===== src/rtl/mem_port_arbiter.sv =====
// mem_port_arbiter: shares one memory read/write port between fetch and LSU, one access per two cycles.
// Define MEM_ARB_LSU_PRIORITY_EN for fixed LSU priority instead of round-robin.
module mem_port_arbiter #(
    parameter int ADDR_W = 32,
    parameter int DATA_W = 32
) (
    input  logic              SYS_clk,
    input  logic              SYS_reset,
    input  logic              if_req,
    input  logic [ADDR_W-1:0] if_addr,
    output logic              if_ack,
    output logic              if_rsp_valid,
    output logic [DATA_W-1:0] if_rdata,
    input  logic              lsu_req,
    input  logic              lsu_we,
    input  logic [1:0]        lsu_len,
    input  logic              lsu_signed,
    input  logic [ADDR_W-1:0] lsu_addr,
    input  logic [DATA_W-1:0] lsu_wdata,
    output logic              lsu_ack,
    output logic              lsu_rsp_valid,
    output logic [DATA_W-1:0] lsu_rdata,
    output logic [ADDR_W-1:0] MEM_read_address,
    output logic [1:0]        MEM_read_length,
    output logic              MEM_read_signed,
    input  logic [DATA_W-1:0] MEM_read_data,
    output logic [ADDR_W-1:0] MEM_write_address,
    output logic [1:0]        MEM_write_length,
    output logic [DATA_W-1:0] MEM_write_data,
    output logic              busy
);
    typedef enum logic {IDLE, SERVE} state_t;
    state_t            state;
    logic              last_grant;
    logic              sel_lsu;
    logic [ADDR_W-1:0] l_addr;
    logic              l_we;
    logic [1:0]        l_len;
    logic              l_signed;
    logic [DATA_W-1:0] l_wdata;
    logic              idle, pick_lsu, store, load;

    assign idle = state == IDLE && !SYS_reset;
`ifdef MEM_ARB_LSU_PRIORITY_EN
    assign pick_lsu = lsu_req;
`else
    // last_grant: 0 = IF, 1 = LSU; on contention the other side wins
    assign pick_lsu = lsu_req && (!if_req || !last_grant);
`endif
    assign if_ack  = idle && if_req && !pick_lsu;
    assign lsu_ack = idle && pick_lsu;
    assign busy    = state == SERVE;
    assign store   = busy && sel_lsu && l_we;
    assign load    = busy && sel_lsu && !l_we;

    assign MEM_read_address  = busy && !store ? l_addr : '0;
    assign MEM_read_length   = load ? l_len : (busy && !sel_lsu ? 2'b11 : 2'b00);
    assign MEM_read_signed   = load && l_signed;
    assign MEM_write_address = store ? l_addr : '0;
    // a reset landing on SERVE must abort the write in that same cycle
    assign MEM_write_length  = store && !SYS_reset ? l_len : 2'b00;
    assign MEM_write_data    = store ? l_wdata : '0;

    always_ff @(posedge SYS_clk) begin
        if (SYS_reset) begin
            state         <= IDLE;
            last_grant    <= 1'b0;
            sel_lsu       <= 1'b0;
            l_addr        <= '0;
            l_we          <= 1'b0;
            l_len         <= 2'b00;
            l_signed      <= 1'b0;
            l_wdata       <= '0;
            if_rsp_valid  <= 1'b0;
            lsu_rsp_valid <= 1'b0;
            if_rdata      <= '0;
            lsu_rdata     <= '0;
        end else begin
            if_rsp_valid  <= 1'b0;
            lsu_rsp_valid <= 1'b0;
            if (state == IDLE) begin
                if (if_ack || lsu_ack) begin
                    state      <= SERVE;
                    last_grant <= lsu_ack;
                    sel_lsu    <= lsu_ack;
                    l_addr     <= lsu_ack ? lsu_addr : if_addr;
                    l_we       <= lsu_ack && lsu_we;
                    l_len      <= lsu_ack ? lsu_len : 2'b11;
                    l_signed   <= lsu_ack && lsu_signed;
                    l_wdata    <= lsu_ack ? lsu_wdata : '0;
                end
            end else begin
                state <= IDLE;
                if (sel_lsu) begin
                    lsu_rsp_valid <= 1'b1;
                    lsu_rdata     <= l_we || l_len == 2'b00 ? '0 : MEM_read_data;
                end else begin
                    if_rsp_valid <= 1'b1;
                    if_rdata     <= MEM_read_data;
                end
            end
        end
    end
endmodule


===== config.mk =====
export PLATFORM = ihp-sg13g2
export DESIGN_NAME = mem_port_arbiter
export DESIGN_NICKNAME = d
export VERILOG_FILES = /design/src/rtl/mem_port_arbiter.sv
export SDC_FILE = /design/constraint.sdc
export NUM_CORES = 1
export LEC_CHECK = 0
export BUFFER_PORTS_ARGS = -buffer_cell sg13g2_buf_2
export CORE_MARGIN = 25
export CORE_UTILIZATION = 45
export CTS_CLUSTER_SIZE = 7
export DETAILED_ROUTE_END_ITERATION = 10
export PLACE_DENSITY = 0.79
export SYNTH_ARGS = -nofsm -noshare
export SYNTH_HDL_FRONTEND = slang
export SYNTH_SLANG_ARGS = --single-unit
export TNS_END_PERCENT = 1

===== constraint.sdc =====
create_clock -name SYS_clk -period 1.04 [get_ports SYS_clk]
set_clock_uncertainty 0.05 [all_clocks]
set_input_delay 0.104 -clock SYS_clk [delete_from_list [all_inputs] [get_ports SYS_clk]]
set_output_delay 0.104 -clock SYS_clk [all_outputs]
set_load 0.02 [all_outputs]

===== ihp-sg13g2_excerpts/config.mk =====
# Some lines of ihp-sg13g2/config.mk
# A value set with ?= is a default, which the design's own settings replace.
export DONT_USE_CELLS += \
sg13g2_lgcp_1 \
sg13g2_sighold \
sg13g2_slgcp_1 \
sg13g2_dfrbp_2
export MIN_ROUTING_LAYER    ?= Metal2
export MAX_ROUTING_LAYER    ?= Metal5

===== ihp-sg13g2_excerpts/tech.lef =====
# Some lines of ihp-sg13g2/lef/sg13g2_tech.lef
LAYER Metal1
  TYPE ROUTING ;
  DIRECTION HORIZONTAL ;
  PITCH 0.42 ;
  WIDTH 0.16 ;
END Metal1
LAYER Metal2
  TYPE ROUTING ;
  DIRECTION VERTICAL ;
  PITCH 0.48 ;
  WIDTH 0.20 ;
END Metal2
LAYER Metal3
  TYPE ROUTING ;
  DIRECTION HORIZONTAL ;
  PITCH 0.42 ;
  WIDTH 0.20 ;
END Metal3
LAYER Metal4
  TYPE ROUTING ;
  DIRECTION VERTICAL ;
  PITCH 0.48 ;
  WIDTH 0.20 ;
END Metal4
LAYER Metal5
  TYPE ROUTING ;
  DIRECTION HORIZONTAL ;
  PITCH 0.42 ;
  WIDTH 0.20 ;
END Metal5
# Some lines of ihp-sg13g2/lef/sg13g2_stdcell.lef
SITE CoreSite
  CLASS CORE ;
  SIZE 0.48 BY 3.78 ;
END CoreSite

===== ihp-sg13g2_excerpts/setRC.tcl =====
# Some lines of ihp-sg13g2/setRC.tcl
# Resistance in kohm and capacitance in pF, per um of wire. Final timing uses extracted values instead.
set_layer_rc -layer Metal2 -resistance 2.53519E-03 -capacitance 1.69121E-04
set_layer_rc -layer Metal3 -resistance 1.54329E-03 -capacitance 1.82832E-04
set_layer_rc -layer Metal4 -resistance 6.31424E-04 -capacitance 1.66454E-04
set_layer_rc -layer Metal5 -resistance 6.84051E-04 -capacitance 8.57431E-05
set_wire_rc -signal -resistance 2.07259E-03 -capacitance 1.73072E-04
set_wire_rc -clock -resistance 2.48603E-03 -capacitance 1.44812E-04

===== ihp-sg13g2_excerpts/cells.lib =====
/* Parts of the Liberty data used for synthesis and timing (excerpt, values as in the source). It
   holds, for a selection of cell families, the type with the most total area after synthesis of the
   first run. Some cells of the worst setup path after synthesis of the first run are included. Some
   of that path's arcs have their delay table, in full. Everything else is left out. */
/* ihp-sg13g2/lib/sg13g2_stdcell_typ_1p20V_25C.lib */
library (sg13g2_stdcell_typ_1p20V_25C) {
  delay_model : table_lookup;
  capacitive_load_unit (1,pf);
  leakage_power_unit : "1pW";
  time_unit : "1ns";
  voltage_unit : "1V";
  nom_temperature : 25;
  nom_voltage : 1.2;
  operating_conditions (sg13g2_stdcell_typ_1p20V_25C) {
    process : 1;
    temperature : 25;
    voltage : 1.2;
  }
  lu_table_template (TIMING_DELAY_7x7ds1) {
    variable_1 : input_net_transition;
    variable_2 : total_output_net_capacitance;
  }
  cell (sg13g2_a21oi_1) {
    area : 9.072;
    cell_leakage_power : 114.477;
    pin (Y) {
      direction : "output";
      function : "!((A1*A2)+B1)";
    }
    pin (A1) {
      direction : "input";
      capacitance : 0.00301392;
    }
    pin (A2) {
      direction : "input";
      capacitance : 0.00304949;
    }
    pin (B1) {
      direction : "input";
      capacitance : 0.00287829;
    }
  }
  cell (sg13g2_buf_8) {
    area : 23.5872;
    pin (X) {
      direction : "output";
      function : "A";
      timing () {
        related_pin : "A";
        timing_sense : positive_unate;
        timing_type : combinational;
        cell_fall (TIMING_DELAY_7x7ds1) {
          index_1 ("0.0186, 0.0966, 0.174, 0.3294, 0.6408, 1.263, 2.5074");
          index_2 ("0.001, 0.1872, 0.312, 0.5184, 0.864, 1.44, 2.4");
          values ( \
            "0.0630408, 0.128584, 0.164302, 0.222447, 0.319423, 0.480942, 0.749679", \
            "0.100198, 0.166951, 0.202729, 0.260967, 0.357986, 0.519298, 0.787991", \
            "0.124937, 0.193854, 0.229647, 0.287936, 0.384826, 0.546217, 0.814808", \
            "0.160674, 0.234479, 0.270332, 0.328381, 0.425315, 0.58644, 0.855168", \
            "0.209615, 0.292884, 0.329405, 0.386781, 0.483137, 0.643491, 0.912004", \
            "0.270826, 0.368124, 0.405768, 0.465241, 0.5607, 0.720198, 0.98756", \
            "0.347584, 0.465706, 0.509064, 0.569767, 0.666411, 0.82741, 1.09411" \
          );
        }
      }
    }
    pin (A) {
      direction : "input";
      capacitance : 0.00856578;
    }
  }
  cell (sg13g2_dfrbpq_1) {
    area : 48.9888;
    cell_leakage_power : 510.516;
    pin (Q) {
      direction : "output";
      function : "IQ";
      timing () {
        related_pin : "CLK";
        timing_sense : non_unate;
        timing_type : rising_edge;
        cell_fall (TIMING_DELAY_7x7ds1) {
          index_1 ("0.0186, 0.0966, 0.174, 0.3294, 0.6408, 1.263, 2.5074");
          index_2 ("0.001, 0.0234, 0.039, 0.0648, 0.108, 0.18, 0.3");
          values ( \
            "0.154285, 0.209118, 0.243731, 0.300859, 0.396453, 0.555453, 0.820278", \
            "0.191894, 0.246853, 0.281603, 0.338701, 0.434144, 0.593605, 0.857955", \
            "0.217177, 0.272107, 0.306819, 0.363899, 0.459339, 0.618299, 0.883161", \
            "0.253708, 0.308658, 0.343414, 0.400468, 0.495945, 0.654813, 0.919667", \
            "0.304544, 0.359502, 0.394272, 0.451322, 0.546755, 0.705678, 0.97054", \
            "0.373717, 0.428682, 0.463415, 0.520528, 0.615938, 0.774976, 1.03977", \
            "0.460282, 0.51517, 0.549932, 0.607023, 0.702482, 0.861511, 1.12629" \
          );
        }
      }
    }
    pin (CLK) {
      direction : "input";
      capacitance : 0.00276968;
    }
    pin (D) {
      direction : "input";
      capacitance : 0.00141962;
    }
    pin (RESET_B) {
      direction : "input";
      capacitance : 0.00508666;
    }
    ff (IQ,IQN) {
      clear : "RESET_B'";
      clocked_on : "CLK";
      next_state : "D";
    }
  }
  cell (sg13g2_nand2_1) {
    area : 7.2576;
    cell_leakage_power : 81.2456;
    pin (Y) {
      direction : "output";
      function : "!(A*B)";
    }
    pin (A) {
      direction : "input";
      capacitance : 0.00288593;
    }
    pin (B) {
      direction : "input";
      capacitance : 0.00297812;
    }
  }
  cell (sg13g2_nand2b_1) {
    area : 9.072;
    pin (Y) {
      direction : "output";
      function : "!(!A_N*B)";
      timing () {
        related_pin : "A_N";
        timing_sense : positive_unate;
        timing_type : combinational;
        cell_fall (TIMING_DELAY_7x7ds1) {
          index_1 ("0.0186, 0.0966, 0.174, 0.3294, 0.6408, 1.263, 2.5074");
          index_2 ("0.001, 0.0234, 0.039, 0.0648, 0.108, 0.18, 0.3");
          values ( \
            "0.0626503, 0.158686, 0.222765, 0.32854, 0.505194, 0.799829, 1.29049", \
            "0.0948581, 0.191487, 0.25572, 0.361616, 0.538731, 0.83314, 1.32399", \
            "0.11484, 0.211766, 0.276001, 0.381948, 0.558875, 0.853438, 1.34449", \
            "0.142651, 0.240671, 0.305152, 0.411212, 0.588038, 0.882696, 1.37386", \
            "0.179495, 0.280579, 0.34457, 0.450354, 0.627321, 0.922105, 1.41301", \
            "0.224471, 0.333789, 0.397423, 0.502937, 0.67897, 0.973889, 1.46451", \
            "0.27708, 0.403655, 0.467955, 0.573956, 0.750569, 1.04411, 1.53455" \
          );
        }
      }
    }
    pin (A_N) {
      direction : "input";
      capacitance : 0.00224218;
    }
    pin (B) {
      direction : "input";
      capacitance : 0.00302537;
    }
  }
}

# [After elaboration in Yosys (flattened, before gate mapping)]
# Index checks and enable logic that the tools add are counted.
[word_totals] reg_bits=136 out_inout_bits=170 in_bits=136
[classes] n_reduce_logical=29 bitwise=2 muxes=13
[op_table] operator="32-bit 2-to-1 mux" count=6
[op_table] operator="1-bit logical AND" count=14
[op_table] operator="2-bit 2-to-1 mux" count=4
[op_table] operator="1-bit logical NOT" count=6
[op_table] operator="2-bit AND reduction" count=3
[op_table] operator="2-bit OR reduction" count=2
[op_table] operator="1-bit logical OR" count=3
[op_table] operator="1-bit 2-to-1 mux" count=3
[op_table] operator="2-bit logical NOT" count=1
[op_table] operator="1-bit inverter" count=2

# [Longest topological paths before layout]
# Gate-level depths: netlist of the first run.
[logic_depth] ltp_word=7 ltp_mapped=7

# [Least setup slack after synthesis of the first run]
# OpenSTA, ideal clock, no wires.
[synth_timing] path_kind="flip-flop to output port" start="register state (netlist: busy)" end="output port if_ack" arrival_ps=923 slack_ps=-37 path_stages_with_launch=7 n_path_buf=3 cell_sequence="dfrbpq_1 > nand2b_1 > or2_1 > buf_2 > buf_8 > buf_2 > a21oi_1"
[synth_via] elab_chain_cells=4
[synth_lines] item="start, declared" line="33" rtl="state_t state;"
[synth_lines] item="start signal, assigned" line="66" rtl="state <= IDLE;"
[synth_lines] item="start signal, assigned" line="83" rtl="state <= SERVE;"
[synth_lines] item="start signal, assigned" line="93" rtl="state <= IDLE;"
[synth_lines] item="1-bit inverter (no line)"
[synth_lines] item="1-bit logical AND" line="43" rtl="assign idle = state == IDLE && !SYS_reset;"
[synth_lines] item="1-bit logical AND (2 in a row)" line="50" rtl="assign if_ack = idle && if_req && !pick_lsu;"
[synth_lines] item="end, declared" line="11" rtl="output logic if_ack,"
# No other way between the ends.

# [Final worst setup path of the first run]
[layout_timing] start="register state (netlist: busy)" end="output port MEM_write_address[30]"
[layout_via] elab_chain_cells=3
[layout_lines] item="1-bit logical AND (2 in a row)" line="53" rtl="assign store = busy && sel_lsu && l_we;"
[layout_lines] item="32-bit 2-to-1 mux" line="59" rtl="assign MEM_write_address = store ? l_addr : '0;"
[layout_lines] item="end, declared" line="27" rtl="output logic [ADDR_W-1:0] MEM_write_address,"
# No other way between the ends.

# [The excerpt's cells in the synthesized netlist of the first run]
[synth_cells_by_type] cell_type="dfrbpq_1" count=136 total_area_um2=6662.5
[synth_cells_by_type] cell_type="nand2_1" count=132 total_area_um2=958.0
[synth_cells_by_type] cell_type="a21oi_1" count=103 total_area_um2=934.4
[synth_cells_by_type] cell_type="buf_8" count=9 total_area_um2=212.3
[synth_cells_by_type] cell_type="nand2b_1" count=5 total_area_um2=45.4
[synth_cells_by_type] cell_type="types not in the excerpt (19)" count=346 total_area_um2=3193.9
[synth_cells_by_type] cell_type="total" count=731 total_area_um2=12006.5

# [Cell delays on the worst setup path before layout of the first run]
# OpenSTA, ideal clock, no wires.
[synth_launch] path_kind="flip-flop to output port" launch_clk_at_ns=0.0000
[synth_path_arcs] cell_type="dfrbpq_1" pins="CLK -> Q" edges="rise -> fall" in_slew_ns=0.0000 fanout=7 output_load_pF=0.0381 cell_delay_ns=0.2327 out_arrival_ns=0.2327
[synth_path_arcs] cell_type="nand2b_1" pins="A_N -> Y" edges="fall -> fall" in_slew_ns=0.1224 fanout=3 output_load_pF=0.0081 cell_delay_ns=0.1321 out_arrival_ns=0.3648
[synth_path_arcs] cell_type="or2_1" pins="B -> X" edges="fall -> fall" in_slew_ns=0.0631 fanout=1 output_load_pF=0.0026 cell_delay_ns=0.1088 out_arrival_ns=0.4737
[synth_path_arcs] cell_type="buf_2" pins="A -> X" edges="fall -> fall" in_slew_ns=0.0276 fanout=5 output_load_pF=0.0187 cell_delay_ns=0.0891 out_arrival_ns=0.5628
[synth_path_arcs] cell_type="buf_8" pins="A -> X" edges="fall -> fall" in_slew_ns=0.0416 fanout=10 output_load_pF=0.0292 cell_delay_ns=0.0840 out_arrival_ns=0.6467
[synth_path_arcs] cell_type="buf_2" pins="A -> X" edges="fall -> fall" in_slew_ns=0.0272 fanout=10 output_load_pF=0.0285 cell_delay_ns=0.1021 out_arrival_ns=0.7488
[synth_path_arcs] cell_type="a21oi_1" pins="B1 -> Y" edges="fall -> rise" in_slew_ns=0.0557 fanout=1 output_load_pF=0.0200 cell_delay_ns=0.1738 out_arrival_ns=0.9226
[synth_path_end] arrival_ns=0.9226 required_ns=0.8860 slack_ns=-0.0366

==> run summary, run 1 <==
Power, Total - 16.3 mW
Die width - 213 um
Cell area after synthesis - 12000 um2
HPWL Detailed - 29800 um
Combinational share of power - 0.122
Core Util, Final - 0.843
DRT Metal2 WL - 26900 um
Core area - 25800 um2
Predominant post-synthesis flop cell - dfrbpq_1
Static Leak - 543 nW
Die area - 45500 um2
Grt ovf - 0
Largest net degree at the start of global routing - 17
DRT Pass-1 Iters - 5
Pins over their fanout limit - 1
Sw Pwr - 3.24 mW
CP max stage cell - and3_2
RR Startpoint - busy
Routed WL - 52400 um
Num CTS Buffers - 49
Dominant cells by area after synthesis - dfrbpq_1 55%, nand2_1 8.0%, a21oi_1 7.8%
Seq/Total Area, Yosys - 0.555
Initial drt markers - 1038
CP Launch Type - flop
Failing checks - fanout limit, setup timing
Initial antenna violation count - 0
Worst-path clk slew - 0.02 ns
Seq pwr share - 0.467
Fin area - 21800 um2
Rows - 42
Placed cell areas - 16700 um2
# IOs - 306
Final worst-path cycle share - 1.42
Final min period - 1.47 ns
Routed vias - 8915
Setup CP Type - flop to primary output
CTS H-tree lvls - 5
IO buf count - 305
Cell count of the worst reg-to-reg path - 7
ANT cells - 0
Clock Root Buffer - buf_8
RSZ-0062 raised after global routing - yes
Clock power share - 0.411
Routed vias/inst - 6.23
Slew headroom - 0.904
Num Clock Sinks - 136
Area share of the largest cell type after synthesis - 0.555
FMAX - 679 MHz
Die Y - 213 um
Clk buf depth - 3
Final #Nets - 1561
Max Cap Viol - 0
Most frequent cells in the layout - 272 x buf_2, 138 x buf_8, 136 x tiehi, 135 x dfrbpq_1, 133 x dlygate4sd3_1
Remaining DRCs - 0
Mapped Cells - 731
PnR worst setup slack - -0.432 ns
Final hold vios - 0
YS warnings - 1
Hold endpoint - sel_lsu
Delay-heaviest family, CP - buffers and inverters
R2r endpoint - l_addr[13]
Crit-path max cell delay - 0.19 ns
Unique masters post-synth - 24
Flop2flop setup slack - -0.27 ns
Metal3 routed WL - 18900 um
Dominant cell type by area after synthesis - dfrbpq_1
Syn avg cell area - 16.4 um2
Synthesized flop and latch total - 136
Endpoints failing setup - 187
Sw Share - 0.199
Cell Int Power - 13.0 mW
ANT nets after route - 0
Commonest non-fill, non-tap cell in the layout - buf_2
Required @ worst endpoint - 0.89 ns
Max-slew violations - 0
Crit end category - primary output
CTS tree - built
WP buf/inv - 5
WP data arrival - 1.32 ns
First-pass GRT wire length - 67200 um
VDD IR max - 0.00965 V
Tap cells - 0
WHS - 0.0712 ns
Outcome - complete, but fails checks
Starting Density - 0.465
Clk Latency, worst-skew pair - 0.37 ns
PwrDens - 748 nW/um2
Crit Path Max Fanout - 8
Hold_sp - if_req
Routability congestion estimate from global placement - 0.604
Least-Margin Pin Slew - 0.242 ns
Vias in the first global route - 8305
Critical-path cell list - buf_2 > and3_2 > buf_8 > buf_16 > buf_16 > and2_1 > buf_8
Share of post-route cells with drive strength above 1 - 0.342
Area grow syn2layout - 81.4%
Hold Path Class - primary input to flop
WL Metal4 - 6600 um
Cells on Worst Hold Path - 5
Routed wire per std cell - 36.6 um
Global Route Usage Sum - 0.134
logic make-up (layout without fill, tap and decap cells):
logic type | Yosys count | in the layout | synth area share
flip-flops | 136 | 136 | 0.555
AO/OA/AOI/OAI | 167 | 167 | 0.145
other | 1 | 136 | 0.000604
AND/OR/NAND/NOR | 322 | 322 | 0.219
buffers and inverters | 105 | 670 | 0.0805
metal layers:
metal	GRT usage	share of wire	up-vias
Metal3	0.175	0.36	758
Metal1	-	-	3834
Metal2	0.358	0.51	4309
Metal4	0.0260	0.13	14
Metal5	0	0.0010	-
power groups by stage:
stage	combinational [mW]	sequential [mW]	clock [mW]
after floorplan	0.606	7.65	0
after CTS	1.77	7.57	6.55
final	1.99	7.60	6.69
after detailed placement	1.36	7.62	0
after global routing	2.10	7.61	6.94
after global placement	1.33	7.61	0
final cells by class:
cell class,instances,area (um2)
inverters,35,196
tie cells,136,987
multi-input cells,489,4490
clock inverters,8,43.5
clock buffers,49,1500
fillers,744,4050
repair buffers,578,7890
flip-flops and latches,136,6660
sequential cells by signal, summed over array words and instances, names as in the netlist:
name	cells
l_wdata	32
if_rsp_valid	1
lsu_rsp_valid	1
if_rdata	32
busy	1
lsu_rdata	32
l_addr	32
l_we	1
sel_lsu	1
l_len	2
l_signed	1
metrics by stage:
| stage | instances | setup TNS, ns | setup WS (ns) |
|---|---|---|---|
| floorplan | 866 | -2.08 | -0.0322 |
| global placement | 1237 | -2.82 | -0.0658 |
| detailed placement | 1237 | -5.60 | -0.0837 |
| CTS | 1430 | -35.71 | -0.384 |
| global route | 1431 | -55.20 | -0.503 |
| finish | 1431 | -43.25 | -0.432 |
worst reg2reg max path, stage delays in order (launching register included):
cell and delay (ns):
dfrbpq_1 0.18, buf_1 0.09, nand2b_2 0.10, or2_1 0.13, buf_4 0.15, buf_8 0.10
a21oi_1 0.09, a221oi_1 0.24
cell usage after synthesis (3+ instances only):
library cell / number
buf_8: 9
nand2b_1: 5
inv_1: 34
nand3_1: 34
nand2_1: 132
dfrbpq_1: 136
buf_2: 33
buf_1: 24
a221oi_1: 32
a21oi_1: 103
a22oi_1: 32
nor3_1: 5
buf_4: 3
and2_1: 99
nor2_1: 41
worst max path at each step:
stage | startpoint | endpoint | slack (ns) | depth (start not counted)
after floorplan | busy | lsu_rdata[0] | -0.03 | 6
after global placement | sel_lsu | MEM_read_address[18] | -0.07 | 7
after detailed placement | busy | l_addr[2] | -0.08 | 7
after CTS | busy | MEM_write_address[11] | -0.38 | 7
after global routing | busy | MEM_write_address[30] | -0.50 | 7
final | busy | MEM_write_address[30] | -0.43 | 7
repair_timing:
action	in CTS	in global routing
endpoints found under the hold margin	133	0
hold buffers	134	0
setup buffers	2	1
pin swaps	24	42
gates resized for setup	71	95
endpoints found under the setup margin	192	212
Note: power is estimated with default switching activity, not from simulation.
==> run 2, diff against run 1 <==
--- a/config.mk
+++ b/config.mk
@@ -10,6 +10,7 @@
 export CORE_UTILIZATION = 45
 export CTS_CLUSTER_SIZE = 7
 export DETAILED_ROUTE_END_ITERATION = 10
+export HOLD_SLACK_MARGIN = 0.1
 export PLACE_DENSITY = 0.79
 export SYNTH_ARGS = -nofsm -noshare
 export SYNTH_HDL_FRONTEND = slang
==> run 2 against run 1 <==
Against the previous run: the run still ends with fanout limit, setup timing unresolved; non-clock buffer count up 1; die area did not move; wire length is 1.4% lower; utilization increased by 0.070 points; first-iteration DRC count decreased by 11%; design area barely moved; sequential share of layout area hardly changed; sequential power about the same; clock-buffer cell count did not move; largest power group unchanged; highest routed layer unchanged.
==> run summary, run 2 (same netlist as run 1, synthesis figures left out) <==
Routed vias/inst - 6.21 (-0.27%)
HPWL Detailed - 29800 um (unchanged)
First-pass GRT wire length - 67200 um (about the same)
Fin area - 21800 um2 (about the same)
CP Launch Type - flop
Num CTS Buffers - 49 (unchanged)
IO buf count - 305 (unchanged)
Worst-path clk slew - 0.02 ns (about the same)
CTS H-tree lvls - 5 (unchanged)
Crit end category - primary output
Delay-heaviest family, CP - buffers and inverters
Least-Margin Pin Slew - 0.218 ns (-0.0238 ns)
ANT nets after route - 0 (unchanged)
Commonest non-fill, non-tap cell in the layout - buf_2
Failing checks - fanout limit, setup timing
Clock Root Buffer - buf_8
TNS Setup - -41.77 ns (+1.48 ns)
Pins over their fanout limit - 1 (unchanged)
Vias in the first global route - 8308 (+0.036%)
Final hold vios - 0 (unchanged)
Setup CP Type - flop to primary output
CP max stage cell - and3_2
WP buf/inv - 5 (unchanged)
Grt ovf - 0 (unchanged)
Placed cell areas - 16700 um2 (unchanged)
Clk buf depth - 3 (unchanged)
Final worst-path cycle share - 1.39 (-0.0300)
Max Cap Viol - 0 (unchanged)
Initial drt markers - 920 (-11%)
FMAX - 694 MHz (+2.2%)
Num Clock Sinks - 136 (unchanged)
Initial antenna violation count - 0 (unchanged)
Power, Total - 16.2 mW (-0.32%)
Routed WL - 51700 um (-1.4%)
DRT Pass-1 Iters - 6 (+1)
CTS tree - built
# fillers - 738 (-0.81%)
Rows - 42 (unchanged)
Share of post-route cells with drive strength above 1 - 0.341 (-0.000937)
Static Leak - 544 nW (+0.19%)
WP data arrival - 1.29 ns (-0.03 ns)
Tap cells - 0 (unchanged)
PnR worst setup slack - -0.401 ns (+0.0313 ns)
# IOs - 306 (unchanged)
Clk Latency, worst-skew pair - 0.37 ns (about the same)
Max-slew violations - 0 (unchanged)
Critical-path cell list - buf_2 > and3_2 > buf_8 > buf_16 > buf_16 > and2_2 > buf_8
Global Route Usage Sum - 0.134 (about the same)
Die width - 213 um (unchanged)
Required @ worst endpoint - 0.89 ns (about the same)
Die Y - 213 um (unchanged)
Routed wire per std cell - 36.1 um (-1.5%)
Area grow syn2layout - 81.5% (about the same)
Core area - 25800 um2 (unchanged)
Hold Path Class - primary input to flop
Endpoints failing setup - 186 (-0.53%)
Final min period - 1.44 ns (-0.0313 ns)
ANT cells - 0 (unchanged)
Routability congestion estimate from global placement - 0.604 (unchanged)
Slew headroom - 0.913 (+0.00951)
VDD IR max - 0.00964 V (-0.17%)
Die area - 45500 um2 (unchanged)
Crit-path max cell delay - 0.19 ns (about the same)
Largest net degree at the start of global routing - 17 (unchanged)
Crit Path Max Fanout - 8 (unchanged)
PwrDens - 745 nW/um2 (-0.40%)
Remaining DRCs - 0 (unchanged)
Routed vias - 8897 (-0.20%)
Most frequent cells in the layout - 270 x buf_2, 138 x buf_8, 136 x tiehi, 135 x dfrbpq_1, 133 x dlygate4sd3_1
Final #Nets - 1562 (+0.064%)
Outcome - complete, but fails checks
Starting Density - 0.465 (unchanged)
RSZ-0062 raised after global routing - yes
==> run 2: area by class of cell <==
class                           count  area (um2)  area share
Timing Repair Buffer              579        7910       0.363
Sequential cell                   136        6660       0.306
Multi-Input combinational cell    489        4490       0.206
Clock buffer                       49        1500      0.0690
Tie cell                          136         987      0.0453
Inverter                           35         196     0.00899
Clock inverter                      8        43.5     0.00200
==> run 2: path summary, 6_finish.rpt <==
check	start	endpoint	depth (start not counted)	slack, ns
worst max-delay path	busy	MEM_write_address[11]	7	-0.40
worst min-delay path	lsu_req	sel_lsu	6	0.15
worst max register to register	busy	l_addr[19]	7	-0.23
worst min register to register	if_rdata[20]	if_rdata[20]	2	0.25
==> run 2: where the power goes <==
| part | internal, mW | total (mW) | switching [mW] |
|---|---|---|---|
| Clock | 4.58 | 6.65 | 2.07 |
| Sequential | 7.45 | 7.60 | 0.148 |
| Combinational | 1.01 | 1.99 | 0.976 |
==> run 2: through the flow <==
stage | setup WS (ns) | instances | util | hold slack (ns)
floorplan | -0.0322 | 866 | - | 0.160
CTS | -0.384 | 1431 | 0.815 | 0.123
finish | -0.401 | 1432 | 0.844 | 0.154
global route | -0.477 | 1432 | 0.844 | 0.144
global placement | -0.0658 | 1237 | 0.646 | 0.223
detailed placement | -0.0837 | 1237 | 0.646 | 0.227
==> run 2: what timing repair did <==
action	in CTS	in global routing
setup buffers	2	1
resized for setup	71	96
hold endpoints to repair	133	0
pin swaps	24	42
hold buffers	135	0
setup endpoints to repair	192	212
==> run 2: per-layer routing <==
metal / GRT usage / share of wire / wire (um) / up-vias
Metal3: 0.175 / 0.36 / 18700 / 762
Metal1: - / - / - / 3828
Metal2: 0.358 / 0.51 / 26400 / 4285
Metal4: 0.0260 / 0.13 / 6500 / 22
Metal5: 0 / 0.0017 / 88 / -
==> run 2: worst register-to-register path, stage delays in order (launching register included) <==
cell and delay [ns]:
dfrbpq_1 0.18, buf_1 0.08, nand2b_2 0.10, or2_1 0.13, buf_4 0.16, buf_8 0.10
a21oi_1 0.10, a221oi_1 0.21
